`src/rtl/banco_registradores_param_pkg.sv`:
```
// Shared defaults and helpers for the parametrised register file.
package banco_registradores_param_pkg;

  localparam int DATA_W_PADRAO = 8;
  localparam int ADDR_W_PADRAO = 3;

  // Base bit of port 'porta' inside a flat vector of 'largura'-bit fields.
  function automatic int baseFatia(input int porta, input int largura);
    return porta * largura;
  endfunction

endpackage

```
`src/rtl/banco_registradores_param_if.sv`:
```
// Register-file bus: read ports, write port, reservation port and status.
interface banco_registradores_param_if
  import banco_registradores_param_pkg::*;
  #(
    parameter int DATA_W = DATA_W_PADRAO,
    parameter int ADDR_W = ADDR_W_PADRAO,
    parameter int N_READ = 2
  );

  logic [N_READ*ADDR_W-1:0] RegLido;
  logic [N_READ*DATA_W-1:0] Dado;
  logic [N_READ-1:0]        Pendente;
  logic                     RegWrite;
  logic [ADDR_W-1:0]        RegEscr;
  logic [DATA_W-1:0]        DadoEscr;
  logic                     Reserve;
  logic [ADDR_W-1:0]        RegReserv;
  logic                     ReserveErr;
  logic [ADDR_W:0]          NumPendentes;

  modport master (
    output RegLido, RegWrite, RegEscr, DadoEscr, Reserve, RegReserv,
    input  Dado, Pendente, ReserveErr, NumPendentes
  );

  modport slave (
    input  RegLido, RegWrite, RegEscr, DadoEscr, Reserve, RegReserv,
    output Dado, Pendente, ReserveErr, NumPendentes
  );

endinterface

```
`src/rtl/banco_registradores_param_placar_pendencias.sv`:
```
// Pending scoreboard: one bit per register, set by reservations and
// cleared by writes. A write and a reservation to the same register on the
// same edge leave it pending (producer hand-off), without an error.
module placar_pendencias #(
  parameter int ADDR_W   = 3,
  parameter int ZERO_REG = 0
) (
  input  logic                     Clock,
  input  logic                     Reset_n,
  input  logic                     set,
  input  logic [ADDR_W-1:0]        setAddr,
  input  logic                     clear,
  input  logic [ADDR_W-1:0]        clearAddr,
  output logic [(1<<ADDR_W)-1:0]   pendente,
  output logic [(1<<ADDR_W)-1:0]   pendenteProx,
  output logic                     ReserveErr,
  output logic [ADDR_W:0]          NumPendentes
);

  localparam int DEPTH = 1 << ADDR_W;
  localparam bit ZR    = (ZERO_REG != 0);

  logic           setEf;
  logic           clrEf;
  logic           erroProx;
  logic [ADDR_W:0] contaProx;

  // Post-edge pending vector, refusal flag and population count.
  always_comb begin
    setEf        = set && !(ZR && setAddr == '0);
    clrEf        = clear && !(ZR && clearAddr == '0);
    erroProx     = setEf && pendente[setAddr] && !(clrEf && clearAddr == setAddr);
    pendenteProx = pendente;
    if (clrEf) pendenteProx[clearAddr] = 1'b0;
    if (setEf) pendenteProx[setAddr] = 1'b1;
    contaProx = '0;
    for (int i = 0; i < DEPTH; i++) begin
      contaProx = contaProx + (ADDR_W+1)'(pendenteProx[i]);
    end
  end

  // Scoreboard state and registered status outputs.
  always_ff @(posedge Clock or negedge Reset_n) begin
    if (!Reset_n) begin
      pendente     <= '0;
      ReserveErr   <= 1'b0;
      NumPendentes <= '0;
    end else begin
      pendente     <= pendenteProx;
      ReserveErr   <= erroProx;
      NumPendentes <= contaProx;
    end
  end

endmodule

```
`src/rtl/banco_registradores_param.sv`:
```
// Parametrised register file: registered multi-port reads with optional
// write-to-read bypass, optional hardwired zero register, and a pending
// scoreboard for multi-cycle producers.
module banco_registradores_param
  import banco_registradores_param_pkg::*;
  #(
    parameter int DATA_W   = DATA_W_PADRAO,
    parameter int ADDR_W   = ADDR_W_PADRAO,
    parameter int N_READ   = 2,
    parameter int ZERO_REG = 0,
    parameter int BYPASS   = 1
  ) (
    input  logic                        Clock,
    input  logic                        Reset_n,
    banco_registradores_param_if.slave  bus
  );

  localparam int DEPTH = 1 << ADDR_W;
  localparam bit ZR    = (ZERO_REG != 0);
  localparam bit BYP   = (BYPASS != 0);

  logic [DATA_W-1:0] banco [DEPTH];
  logic [DEPTH-1:0]  pendente;
  logic [DEPTH-1:0]  pendenteProx;
  logic              escrEf;
  logic [ADDR_W-1:0] enderLido [N_READ];
  logic [DATA_W-1:0] dadoQ [N_READ];
  logic [N_READ-1:0] pendQ;

  assign escrEf = bus.RegWrite && !(ZR && bus.RegEscr == '0);

  placar_pendencias #(
    .ADDR_W   (ADDR_W),
    .ZERO_REG (ZERO_REG)
  ) uPlacar (
    .Clock        (Clock),
    .Reset_n      (Reset_n),
    .set          (bus.Reserve),
    .setAddr      (bus.RegReserv),
    .clear        (bus.RegWrite),
    .clearAddr    (bus.RegEscr),
    .pendente     (pendente),
    .pendenteProx (pendenteProx),
    .ReserveErr   (bus.ReserveErr),
    .NumPendentes (bus.NumPendentes)
  );

  // Unpack read addresses and pack read data onto the flat bus vectors.
  always_comb begin
    bus.Dado = '0;
    for (int p = 0; p < N_READ; p++) begin
      enderLido[p] = bus.RegLido[baseFatia(p, ADDR_W) +: ADDR_W];
      bus.Dado[baseFatia(p, DATA_W) +: DATA_W] = dadoQ[p];
    end
  end

  assign bus.Pendente = pendQ;

  // Storage array write port.
  always_ff @(posedge Clock or negedge Reset_n) begin
    if (!Reset_n) begin
      for (int i = 0; i < DEPTH; i++) banco[i] <= '0;
    end else if (escrEf) begin
      banco[bus.RegEscr] <= bus.DadoEscr;
    end
  end

  // Registered read ports; with bypass they see the post-edge data and pending state.
  always_ff @(posedge Clock or negedge Reset_n) begin
    if (!Reset_n) begin
      for (int p = 0; p < N_READ; p++) dadoQ[p] <= '0;
      pendQ <= '0;
    end else begin
      for (int p = 0; p < N_READ; p++) begin
        if (ZR && enderLido[p] == '0) begin
          dadoQ[p] <= '0;
          pendQ[p] <= 1'b0;
        end else if (BYP) begin
          dadoQ[p] <= (escrEf && bus.RegEscr == enderLido[p]) ? bus.DadoEscr
                                                               : banco[enderLido[p]];
          pendQ[p] <= pendenteProx[enderLido[p]];
        end else begin
          dadoQ[p] <= banco[enderLido[p]];
          pendQ[p] <= pendente[enderLido[p]];
        end
      end
    end
  end

endmodule

```
`src/flat_wrapper.sv`:
```
// flat-port wrapper written by rule: the top's interface ports become plain ports
module banco_registradores_param_flat import banco_registradores_param_pkg::*;
#(
    parameter int DATA_W   = DATA_W_PADRAO,
    parameter int ADDR_W   = ADDR_W_PADRAO,
    parameter int N_READ   = 2,
    parameter int ZERO_REG = 0,
    parameter int BYPASS   = 1
  )
  (Clock, Reset_n, bus_RegLido, bus_RegWrite, bus_RegEscr, bus_DadoEscr, bus_Reserve, bus_RegReserv, bus_Dado, bus_Pendente, bus_ReserveErr, bus_NumPendentes);
  banco_registradores_param_if #(.DATA_W(DATA_W), .ADDR_W(ADDR_W), .N_READ(N_READ)) bus_i ();
  input  logic Clock;
  input  logic Reset_n;
  input wire logic [$bits(bus_i.RegLido)-1:0] bus_RegLido;
  input wire logic [$bits(bus_i.RegWrite)-1:0] bus_RegWrite;
  input wire logic [$bits(bus_i.RegEscr)-1:0] bus_RegEscr;
  input wire logic [$bits(bus_i.DadoEscr)-1:0] bus_DadoEscr;
  input wire logic [$bits(bus_i.Reserve)-1:0] bus_Reserve;
  input wire logic [$bits(bus_i.RegReserv)-1:0] bus_RegReserv;
  output wire logic [$bits(bus_i.Dado)-1:0] bus_Dado;
  output wire logic [$bits(bus_i.Pendente)-1:0] bus_Pendente;
  output wire logic [$bits(bus_i.ReserveErr)-1:0] bus_ReserveErr;
  output wire logic [$bits(bus_i.NumPendentes)-1:0] bus_NumPendentes;
  assign bus_i.RegLido = bus_RegLido;
  assign bus_i.RegWrite = bus_RegWrite;
  assign bus_i.RegEscr = bus_RegEscr;
  assign bus_i.DadoEscr = bus_DadoEscr;
  assign bus_i.Reserve = bus_Reserve;
  assign bus_i.RegReserv = bus_RegReserv;
  assign bus_Dado = bus_i.Dado;
  assign bus_Pendente = bus_i.Pendente;
  assign bus_ReserveErr = bus_i.ReserveErr;
  assign bus_NumPendentes = bus_i.NumPendentes;
  banco_registradores_param #(.DATA_W(DATA_W), .ADDR_W(ADDR_W), .N_READ(N_READ), .ZERO_REG(ZERO_REG), .BYPASS(BYPASS)) u_core (.Clock(Clock), .Reset_n(Reset_n), .bus(bus_i));
endmodule
```
`config.mk`:
```
export PLATFORM = ihp-sg13g2
export DESIGN_NAME = banco_registradores_param_flat
export DESIGN_NICKNAME = d
export VERILOG_FILES = /design/src/rtl/banco_registradores_param_pkg.sv /design/src/rtl/banco_registradores_param_if.sv /design/src/rtl/banco_registradores_param_placar_pendencias.sv /design/src/rtl/banco_registradores_param.sv /design/src/flat_wrapper.sv
export SDC_FILE = /design/constraint.sdc
export NUM_CORES = 1
export LEC_CHECK = 0
export BUFFER_PORTS_ARGS = -buffer_cell sg13g2_buf_2
export CORE_MARGIN = 17
export CORE_UTILIZATION = 46
export DETAILED_ROUTE_END_ITERATION = 10
export GPL_TIMING_DRIVEN = 1
export MAX_ROUTING_LAYER = Metal4
export PLACE_DENSITY = 0.79
export SLEW_MARGIN = 15
export SYNTH_ARGS = -nofsm -noshare
export SYNTH_HDL_FRONTEND = slang
export SYNTH_SLANG_ARGS = --single-unit
export TNS_END_PERCENT = 100
```
`constraint.sdc`:
```
create_clock -name Clock -period 1.7 [get_ports Clock]
set_input_delay 0.255 -clock Clock [delete_from_list [all_inputs] [get_ports Clock]]
set_output_delay 0.255 -clock Clock [all_outputs]
set_load 0.02 [all_outputs]
```
### Yosys cells after proc, flatten, opt, wreduce, memory -nomap -nowiden

Cells that the tools add are included.

* add/subtract/negate cells: 7
* magnitude comparators: 10
* equality and inequality tests: 3
* multiplexer cells: 23
* bitwise gates (word level): 6
* reductions and logical operators: 9

Operators by type and width (number)
* two-way mux 8 bit: 9
* bitwise mux 64 bit: 1
* binary-select mux 8 bit (select 3 bit): 2
* demux 8 bit (select 3 bit): 1
* adder 4 x 1 -> 4 bit: 4
* less-than comparator 3 x 4 -> 1 bit (second input constant): 4
* >= comparator 4 bit (second input constant): 3
* inverter 3 -> 4 bit: 3
* binary-select mux 1 bit (select 3 bit): 3
* equality test 3 bit: 3
* bitwise AND 8 bit: 1
* logical AND 1 bit: 8
* inverter 8 bit: 1
* bitwise OR 8 bit: 1
* demux 1 bit (select 3 bit): 2
* >= comparator 3 x 1 -> 1 bit (second input constant): 2
* two-way mux 1 bit: 5
* adder 3 x 1 -> 4 bit: 1
* less-than comparator 4 x 1 -> 1 bit (second input constant): 1
* adder 2 x 1 -> 3 bit: 1
* adder 1 x 1 -> 2 bit: 1
* logical NOT 1 bit: 1

* bits in registers: 95
* input port bits: 24
* output and inout port bits: 23
* logic and storage cells: 72

### Logic depth before layout (Yosys ltp)

Gate-level depths: netlist of the first run.

* depth in word-level cells: 16
* mapped depth: 14
* gate-level depth less buffers: 11

### Cells and area by module

A second synthesis of the first run with hierarchy kept.

* cells, all modules: 393
* area total of the unflattened synthesis: 9683.3 µm²

By module, submodules not included
* banco_registradores_param: instances 1, cells each 268, area an instance 7910.8 µm², seq. area each 4017.1 µm²
* placar_pendencias: instances 1, cells each 125, area an instance 1772.6 µm², seq. area each 636.9 µm²

### Least setup slack after synthesis of the first run

No wires, ideal clock.

* kind: input to register
* start: in bus_RegEscr[1]
* end: reg u_core.uPlacar.NumPendentes[3]
* setup time: 0.136 ns
* arrival time: 1.577 ns
* required time: 1.564 ns
* setup slack: -0.012 ns
* cell stages on the path: 10
* buffers on the path: 1
* cells stage by stage: buf_8 or2_2 o21ai_1 and3_1 nor3_2 xnor2_1 nor2_1 or4_1 and4_1 nor4_2

* word-level cells in the longest chain between the ends: 16
* elaborated cells between the ends (all ways): 17
* those cells by class: 7 x add/sub; 2 x order compare; 4 x mux; 3 x bitwise; 1 x reduce/logical

RTL lines
* from (decl): RTL line flat_wrapper.sv:16 `input wire logic [$bits(bus_i.RegEscr)-1:0] bus_RegEscr;`
* less-than comparator 3 x 4 -> 1 bit (implied by the code) or >= comparator 3 x 1 -> 1 bit (tied branches): RTL line banco_registradores_param_placar_pendencias.sv:34 `if (clrEf) pendenteProx[clearAddr] = 1'b0;`
* logical AND 1 bit (implied by the code): RTL line banco_registradores_param_placar_pendencias.sv:34
* two-way mux 1 bit (implied by the code): RTL line banco_registradores_param_placar_pendencias.sv:34
* demux 1 bit (select 3 bit) *: RTL line banco_registradores_param_placar_pendencias.sv:34
* inverter 8 bit (no source line) *
* bitwise AND 8 bit (no source line) *
* two-way mux 8 bit *: RTL line banco_registradores_param_placar_pendencias.sv:34
* bitwise OR 8 bit (no source line)
* two-way mux 8 bit *: RTL line banco_registradores_param_placar_pendencias.sv:35 `if (setEf) pendenteProx[setAddr] = 1'b1;`
* adder 1 x 1 -> 2 bit: RTL line banco_registradores_param_placar_pendencias.sv:38 `contaProx = contaProx + (ADDR_W+1)'(pendenteProx[i]);`
* adder 2 x 1 -> 3 bit: RTL line banco_registradores_param_placar_pendencias.sv:38
* adder 3 x 1 -> 4 bit: RTL line banco_registradores_param_placar_pendencias.sv:38
* adder 4 x 1 -> 4 bit (3 in series): RTL line banco_registradores_param_placar_pendencias.sv:38
* adder 4 x 1 -> 4 bit *: RTL line banco_registradores_param_placar_pendencias.sv:38
* named net u_core.uPlacar.contaProx[3]: RTL line banco_registradores_param_placar_pendencias.sv:26 `logic [ADDR_W:0] contaProx;`
* to (signal assigned): RTL line banco_registradores_param_placar_pendencias.sv:51 `NumPendentes <= contaProx;`
* to (decl): RTL line banco_registradores_param_placar_pendencias.sv:17 `output logic [ADDR_W:0] NumPendentes`

The timed path passes the listed nets; every way through them passes the cells marked *.
A chain may end at the register's enable or synchronous reset.

### Worst setup path after layout of the first run

* start: in bus_RegEscr[1]
* end: reg u_core.uPlacar.NumPendentes[1]

The elaborated chain is that of the path after synthesis.

==> out/metrics.yaml, run 1 <==
period_share_pct: 90.5
grt_pass1_wl_um: 27600
finalPower_w: 0.00728
rr_worst_depth: 10
start_kind: "input pin"
via_per_inst: 6.96
via_count: 3640
die_h_um: 177
die_w_um: 177
syn-mean-instance-area_um2: 22.4
combPwrFrac_pct: 18.4
synthTopCellsByCount: "95 x dfrbpq_1, 65 x mux2_1, 38 x mux4_1, 37 x a21oi_1, 36 x buf_1"
gp_congestion: 0.613
fin_area_um2: 10800
hold_depth: 2
tap-cell-count: 0
min_period_ns: 1.54
synth_ff_type: "dfrbpq_1"
dpl_cell_area_um2: 10000
seq_power_share_pct: 53.2
cts_buffers: 17
netlist_area_um2: 9340
tritoncts: "built"
clock_latency_ns: 0.29
synthDistinctLibCells: 33
synth_nets: 442
remaining_drc_errors: 0
crit_required_ns: 1.86
post_drt_wl_per_cell_um: 33.4
yosys_register_bits: 95
rsz0062_at_grt: "false"
worstSetupEndpointType: "register"
p_switching_w: 0.00148
grt_antenna_before_repair: 0
finalHoldViolCount: 0
p_leak_nw: 652
p_clk_share_pct: 28.4
slew_violations: 0
synth.most_common_cell: "dfrbpq_1"
netlist_top_cells_area: "dfrbpq_1 50%, mux4_1 15%, mux2_1 13%"
synth_top_area_share_pct: 49.8
dp_hpwl_um: 13200
report.final.setup_viol: 0
cts_htree_levels: 4
cts.path.max_buffers: 2
wirelength_um: 17500
worst_pin_slew_ns: 0.368
design.core.area_um2: 19900
yosysTopAreaCell: "dfrbpq_1"
clkSinkCount: 95
port_buffers: 46
reg2reg_from: "u_core.uPlacar.pendente[0]"
dieArea_um2: 31200
first_global_vias: 3888
cts_resized: 0
clk_pin_slew_ns: 0.03
worstPathArrival_ns: 1.70
r2r-end: "u_core.uPlacar.NumPendentes[1]"
fmax_mhz: 650
holdCritStartpoint: "bus_Reserve"
place_inst: 502
drt_iter0_drc: 165
violations: "fanout limit"
powerDensity_nw_per_um2: 675
hold_class: "in2reg"
clock_skew_ns: 0.00246
pin_count: 47
relSlewSlack_pct: 85.3
area_delta_synth_final_pct: 15.3
fin_cells: 523
final.setup.tns_ns: 0
crit_fanout: 6
synth_seq_area_share_pct: 49.8
netSwitchingFraction_pct: 20.4
grt_start_max_net_pins: 17
drive_gt1_share_pct: 15.1
cts_hold_buf: 0
cap_violations: 0
cts_setup_buffers: 0
r2r_setup_slack_ns: 0.21
p_int_w: 0.00579
grt_overflow_total: 0
fillCellCount: 1011
placementRows: 37
drv_fanout: 1
synth_warnings: 1
status: "complete, but fails checks"
whs_endpoint: "u_core.uPlacar.ReserveErr"
num_antenna_cells: 0
root_buffer: "buf_8"
crit_type: "in2reg"
dr.pass1.iters: 4
nNetsFinal: 548
initial_core_util_pct: 47.0
ir_worst_vdd_v: 0.00444
syn_inst: 418
ant_nets: 0
grt_use_total_pct: 10.9
## critical path: stages
cell and delay [ns]:
buf_2 0.07, or2_2 0.14, o21ai_1 0.21, a21oi_1 0.14, nor3_2 0.09, xnor2_1 0.11, buf_2 0.13, buf_1 0.10
mux2_2 0.18, nand3b_1 0.06, xnor2_1 0.10, xnor2_1 0.12
## area by class of cell
| class | instances | area, µm² | share of cell area [%] |
|---|---|---|---|
| Sequential cell | 95 | 4650 | 43.2 |
| Inverter | 9 | 50.8 | 0.472 |
| Multi-Input combinational cell | 271 | 4260 | 39.5 |
| Clock buffer | 17 | 749 | 6.96 |
| Timing Repair Buffer | 130 | 1060 | 9.82 |
| Clock inverter | 1 | 5.44 | 0.0505 |
## worst max path at each step
stage / start / endpoint / slack [ns]
CTS: bus_RegEscr[1] / u_core.uPlacar.NumPendentes[2] / 0.08
global route: bus_RegWrite / u_core.uPlacar.NumPendentes[2] / 0.008
detailed placement: bus_RegEscr[1] / u_core.uPlacar.NumPendentes[2] / -0.23
finish: bus_RegEscr[1] / u_core.uPlacar.NumPendentes[1] / 0.16
floorplan: bus_RegEscr[1] / u_core.uPlacar.NumPendentes[3] / -0.01
global placement: bus_RegEscr[1] / u_core.uPlacar.NumPendentes[2] / -0.09
## power groups by stage
| stage | clock (W) | sequential (W) | combinational [W] |
|---|---|---|---|
| final | 0.00206 | 0.00387 | 0.00134 |
| after global routing | 0.00217 | 0.00392 | 0.00146 |
| after CTS | 0.00208 | 0.00388 | 0.00132 |
| after detailed placement | 0 | 0.00390 | 0.00131 |
| after global placement | 0 | 0.00388 | 0.00127 |
| after floorplan | 0 | 0.00391 | 0.000865 |
## state kept, by name, summed over array words and instances, names as in the netlist
name and count:
u_core.bus.Pendente 2, u_core.bus.Dado 16, u_core.uPlacar.ReserveErr 1, u_core.uPlacar.pendente 8, u_core.uPlacar.NumPendentes 4, u_core.banco 64
## logic make-up (layout without fill, tap and decap cells)
family,Yosys count,count (layout),share of synthesized area (%)
muxes,104,104,28.3
xor gates and xnor gates,18,18,2.80
DFF,95,95,49.8
buffers and inverters,52,157,4.64
AOI/OAI and AO/OA,51,51,5.07
and+or+nand+nor,98,98,9.36
## per-layer routing
metal | GRT usage [%] | up-vias | wire, µm
Metal5 | - | - | 0
Metal4 | 0 | 0 | 690
Metal3 | 12.3 | 112 | 7770
Metal2 | 19.9 | 1695 | 9010
Metal1 | - | 1833 | -
## cells in the final DEF, fill, tap and decap left out, drive strengths merged
| cell type | n |
|---|---|
| xor2 | 1 |
| and3 | 3 |
| nor3 | 7 |
| inv | 10 |
| nand3b | 1 |
| or4 | 1 |
| and2 | 5 |
| or2 | 2 |
| o21ai | 10 |
| mux4 | 38 |
| nand2b | 4 |
| nand4 | 4 |
| buf | 147 |
| nor2b | 21 |
| a22oi | 3 |
| mux2 | 66 |
| a21oi | 38 |
| nor4 | 3 |
| nand2 | 13 |
| xnor2 | 17 |
| and4 | 1 |
| nor2 | 30 |
| nand3 | 3 |
| dfrbpq | 95 |
## per-stage QoR
step           utilization [%]  hold WS (ns)  setup WS, ns
2_1_floorplan                -         0.308       -0.0124
3_3_place_gp              50.3         0.318       -0.0851
3_5_place_dp              50.3         0.324        -0.229
4_1_cts                   54.1         0.138        0.0773
5_1_grt                   54.2         0.139       0.00814
6_report                  54.2         0.150         0.162
Note: power is estimated with default switching activity, not from simulation.
==> run 2, diff against run 1 <==
--- a/config.mk
+++ b/config.mk
@@ -15,5 +15,6 @@
 export SLEW_MARGIN = 15
 export SYNTH_ARGS = -nofsm -noshare
 export SYNTH_HDL_FRONTEND = slang
+export SYNTH_HIERARCHICAL = 1
 export SYNTH_SLANG_ARGS = --single-unit
 export TNS_END_PERCENT = 100
==> out/metrics.yaml, run 2 <==
violations: "fanout limit"
grtUsagemetal3_pct: 11.7  # -0.60 points
die_w_um: 179  # +1.5%
netlist_area_um2: 9680  # +3.6%
clk_pin_slew_ns: 0.03  # about the same
largest_register_ffs: 64  # unchanged
area_delta_synth_final_pct: 12.7
grt_antenna_before_repair: 0  # unchanged
worst_pin_slew_ns: 0.630  # +0.261 ns
first_global_vias: 3748  # -3.6%
wl_metal3_um: 7690  # -1.1%
drv_fanout: 1  # unchanged
slew_violations: 0  # unchanged
start_kind: "input pin"
wl_metal4_um: 452  # -34%
cts_resized: 0  # unchanged
crit_required_ns: 1.88  # +0.02 ns
finalPower_w: 0.00733  # +0.77%
drt_iter0_drc: 257  # +56%
dp_hpwl_um: 12900  # -2.3%
fillCellCount: 1025  # +1.4%
syn-mean-instance-area_um2: 24.6  # +10%
nNetsFinal: 527  # -3.8%
metal2Wirelength_um: 9470  # +5.2%
post_drt_wl_per_cell_um: 35.1  # +5.0%
grt_use_total_pct: 10.7  # -0.19 points
port_buffers: 46  # unchanged
yosysTopAreaCell: "dfrbpq_1"
synthTopCellsByCount: "100 x mux2_1, 95 x dfrbpq_1, 37 x mux4_1, 21 x o21ai_1, 18 x nand2_1"
synth_top_area_share_pct: 48.1  # -1.7 points
via_count: 3583  # -1.6%
rsz0062_at_grt: "false"
gp_congestion: 0.588  # -4.1%
synth_seq_area_share_pct: 48.1  # -1.7 points
initial_core_util_pct: 47.9  # +0.90 points
synth.most_common_cell: "mux2_1"
hold_class: "in2reg"
netlist_top_cells_area: "dfrbpq_1 48%, mux2_1 19%, mux4_1 15%"
postLayoutCoreUtil_pct: 54.0  # -0.19 points
fin_cells: 502  # -4.0%
grt_pass1_wl_um: 27400  # -0.78%
clock_latency_ns: 0.30  # about the same
placementRows: 37  # unchanged
final_cell_mix: "100 x mux2_1, 95 x dfrbpq_1, 63 x buf_1"
metal2_usage_pct: 20.0  # +0.11 points
wirelength_um: 17600  # +0.80%
p_leak_nw: 670  # +2.8%
relSlewSlack_pct: 74.9  # -10 points
fmax_mhz: 647  # -0.46%
ir_worst_vdd_v: 0.0108  # +140%
cap_violations: 0  # unchanged
clkSinkCount: 95  # unchanged
busiest_layer: "Metal2"
num_antenna_cells: 0  # unchanged
synthDistinctLibCells: 34  # +3.0%
syn_inst: 393  # -6.0%
ant_nets: 0  # unchanged
drive_gt1_share_pct: 17.1  # +2.0 points
tap-cell-count: 0  # unchanged
gr-usage-metal4_pct: 0.0422  # +0.042 points
cts_buffers: 17  # unchanged
synth_ff_type: "dfrbpq_1"
tritoncts: "built"
dr.pass1.iters: 4  # unchanged
report.final.setup_viol: 0  # unchanged
synth_nets: 417  # -5.7%
finalHoldViolCount: 0  # unchanged
cts_hold_buf: 0  # unchanged
status: "complete, but fails checks"
period_share_pct: 90.9  # +0.42 points
powerDensity_nw_per_um2: 672  # -0.55%
clock_skew_ns: 0.0108  # +0.00836 ns
synth_warnings: 5  # +4
place_inst: 484  # -3.6%
remaining_drc_errors: 0  # unchanged
worstSetupEndpointType: "register"
die_h_um: 179  # +1.5%
grt_start_max_net_pins: 17  # unchanged
cts_htree_levels: 4  # unchanged
final_common_cell: "mux2_1"
root_buffer: "buf_8"
dieArea_um2: 32100  # +2.9%
crit_fanout: 5  # -1
worstPathArrival_ns: 1.72  # +0.02 ns
grt_overflow_total: 0  # unchanged
holdWs_ns: 0.157  # +0.00630 ns
cts.path.max_buffers: 2  # unchanged
pin_count: 47  # unchanged
cts_setup_buffers: 0  # unchanged
crit_type: "in2reg"
min_period_ns: 1.55  # +0.00717 ns
via_per_inst: 7.14  # +2.6%
design.core.area_um2: 20200  # +1.7%
largest_register: "u_core/banco"
yosys_register_bits: 95  # unchanged
-- run 2: cell types whose count changed after synthesis, sizes merged, moves of 3 or more --
| cell | change |
|---|---|
| nor3 | -4 |
| mux2 | +38 |
| o21ai | +11 |
| nor2 | -14 |
| buf | -10 |
| nand2b | +7 |
| a21oi | -34 |
| nand2 | +6 |
| xnor2 | -3 |
| nor2b | -17 |
-- run 2: worst paths after layout --
check | start | to | slack (ns) | cells after the start
hold / removal | bus_DadoEscr[1] | u_core/banco[57] | 0.16 | 2
min in group asynchronous | Reset_n | u_core/banco[27] | 0.34 | 2
max in group asynchronous | Reset_n | u_core/banco[36] | 1.01 | 4
setup / recovery | bus_RegEscr[1] | u_core/uPlacar/NumPendentes[1] | 0.15 | 10
hold reg to reg | u_core/banco[9] | u_core/banco[9] | 0.33 | 1
setup reg to reg | u_core/uPlacar/pendente[1] | u_core/uPlacar/NumPendentes[1] | 0.17 | 9
-- run 2: per-layer routing --
metal | share of wire (%) | up-vias
Metal1 | - | 1784
Metal2 | 54 | 1696
Metal3 | 44 | 103
Metal4 | 2.6 | 0
Metal5 | 0 | -
-- run 2: kinds of logic (layout without fill, tap and decap cells) --
group | count (synthesis) | after routing | share of synthesized area, %
compound gates | 31 | 31 | 3.11
xor+xnor | 15 | 15 | 2.25
buf+inv | 40 | 149 | 6.03
flops | 95 | 95 | 48.1
mux | 141 | 141 | 34.1
simple gates | 71 | 71 | 6.43
-- run 2: where the power goes --
| group | switching, W | internal, W | total, W |
|---|---|---|---|
| registers | 0.000209 | 0.00369 | 0.00390 |
| clock network | 0.000657 | 0.00141 | 0.00207 |
| logic | 0.000604 | 0.000758 | 0.00136 |
| total | 0.00147 | 0.00586 | 0.00733 |
-- run 2: cell type report --
| type | instances | area, µm² | share of cell area [%] |
|---|---|---|---|
| Sequential cell | 95 | 4650 | 42.6 |
| Multi-Input combinational cell | 258 | 4450 | 40.7 |
| Timing Repair Buffer | 124 | 1030 | 9.39 |
| Clock buffer | 17 | 749 | 6.86 |
| Inverter | 7 | 38.1 | 0.349 |
| Clock inverter | 1 | 5.44 | 0.0499 |
-- run 2: critical path: stages --
cell	delay (ns)
buf_2	0.06
or2_1	0.12
o21ai_1	0.22
mux2_2	0.24
a22oi_1	0.11
nand3_1	0.16
xnor2_1	0.20
o21ai_1	0.16
nand2_1	0.09
xor2_1	0.11
-- run 2: metrics by stage --
| step | setup TNS [ns] | setup WS, ns | area, µm² |
|---|---|---|---|
| after floorplan | 0 | 0.000630 | 9680 |
| after global placement | -0.0521 | -0.0275 | 10200 |
| after detailed placement | -0.303 | -0.120 | 10200 |
| after CTS | 0 | 0.204 | 10900 |
| after global routing | 0 | 0.0220 | 10900 |
| final | 0 | 0.155 | 10900 |
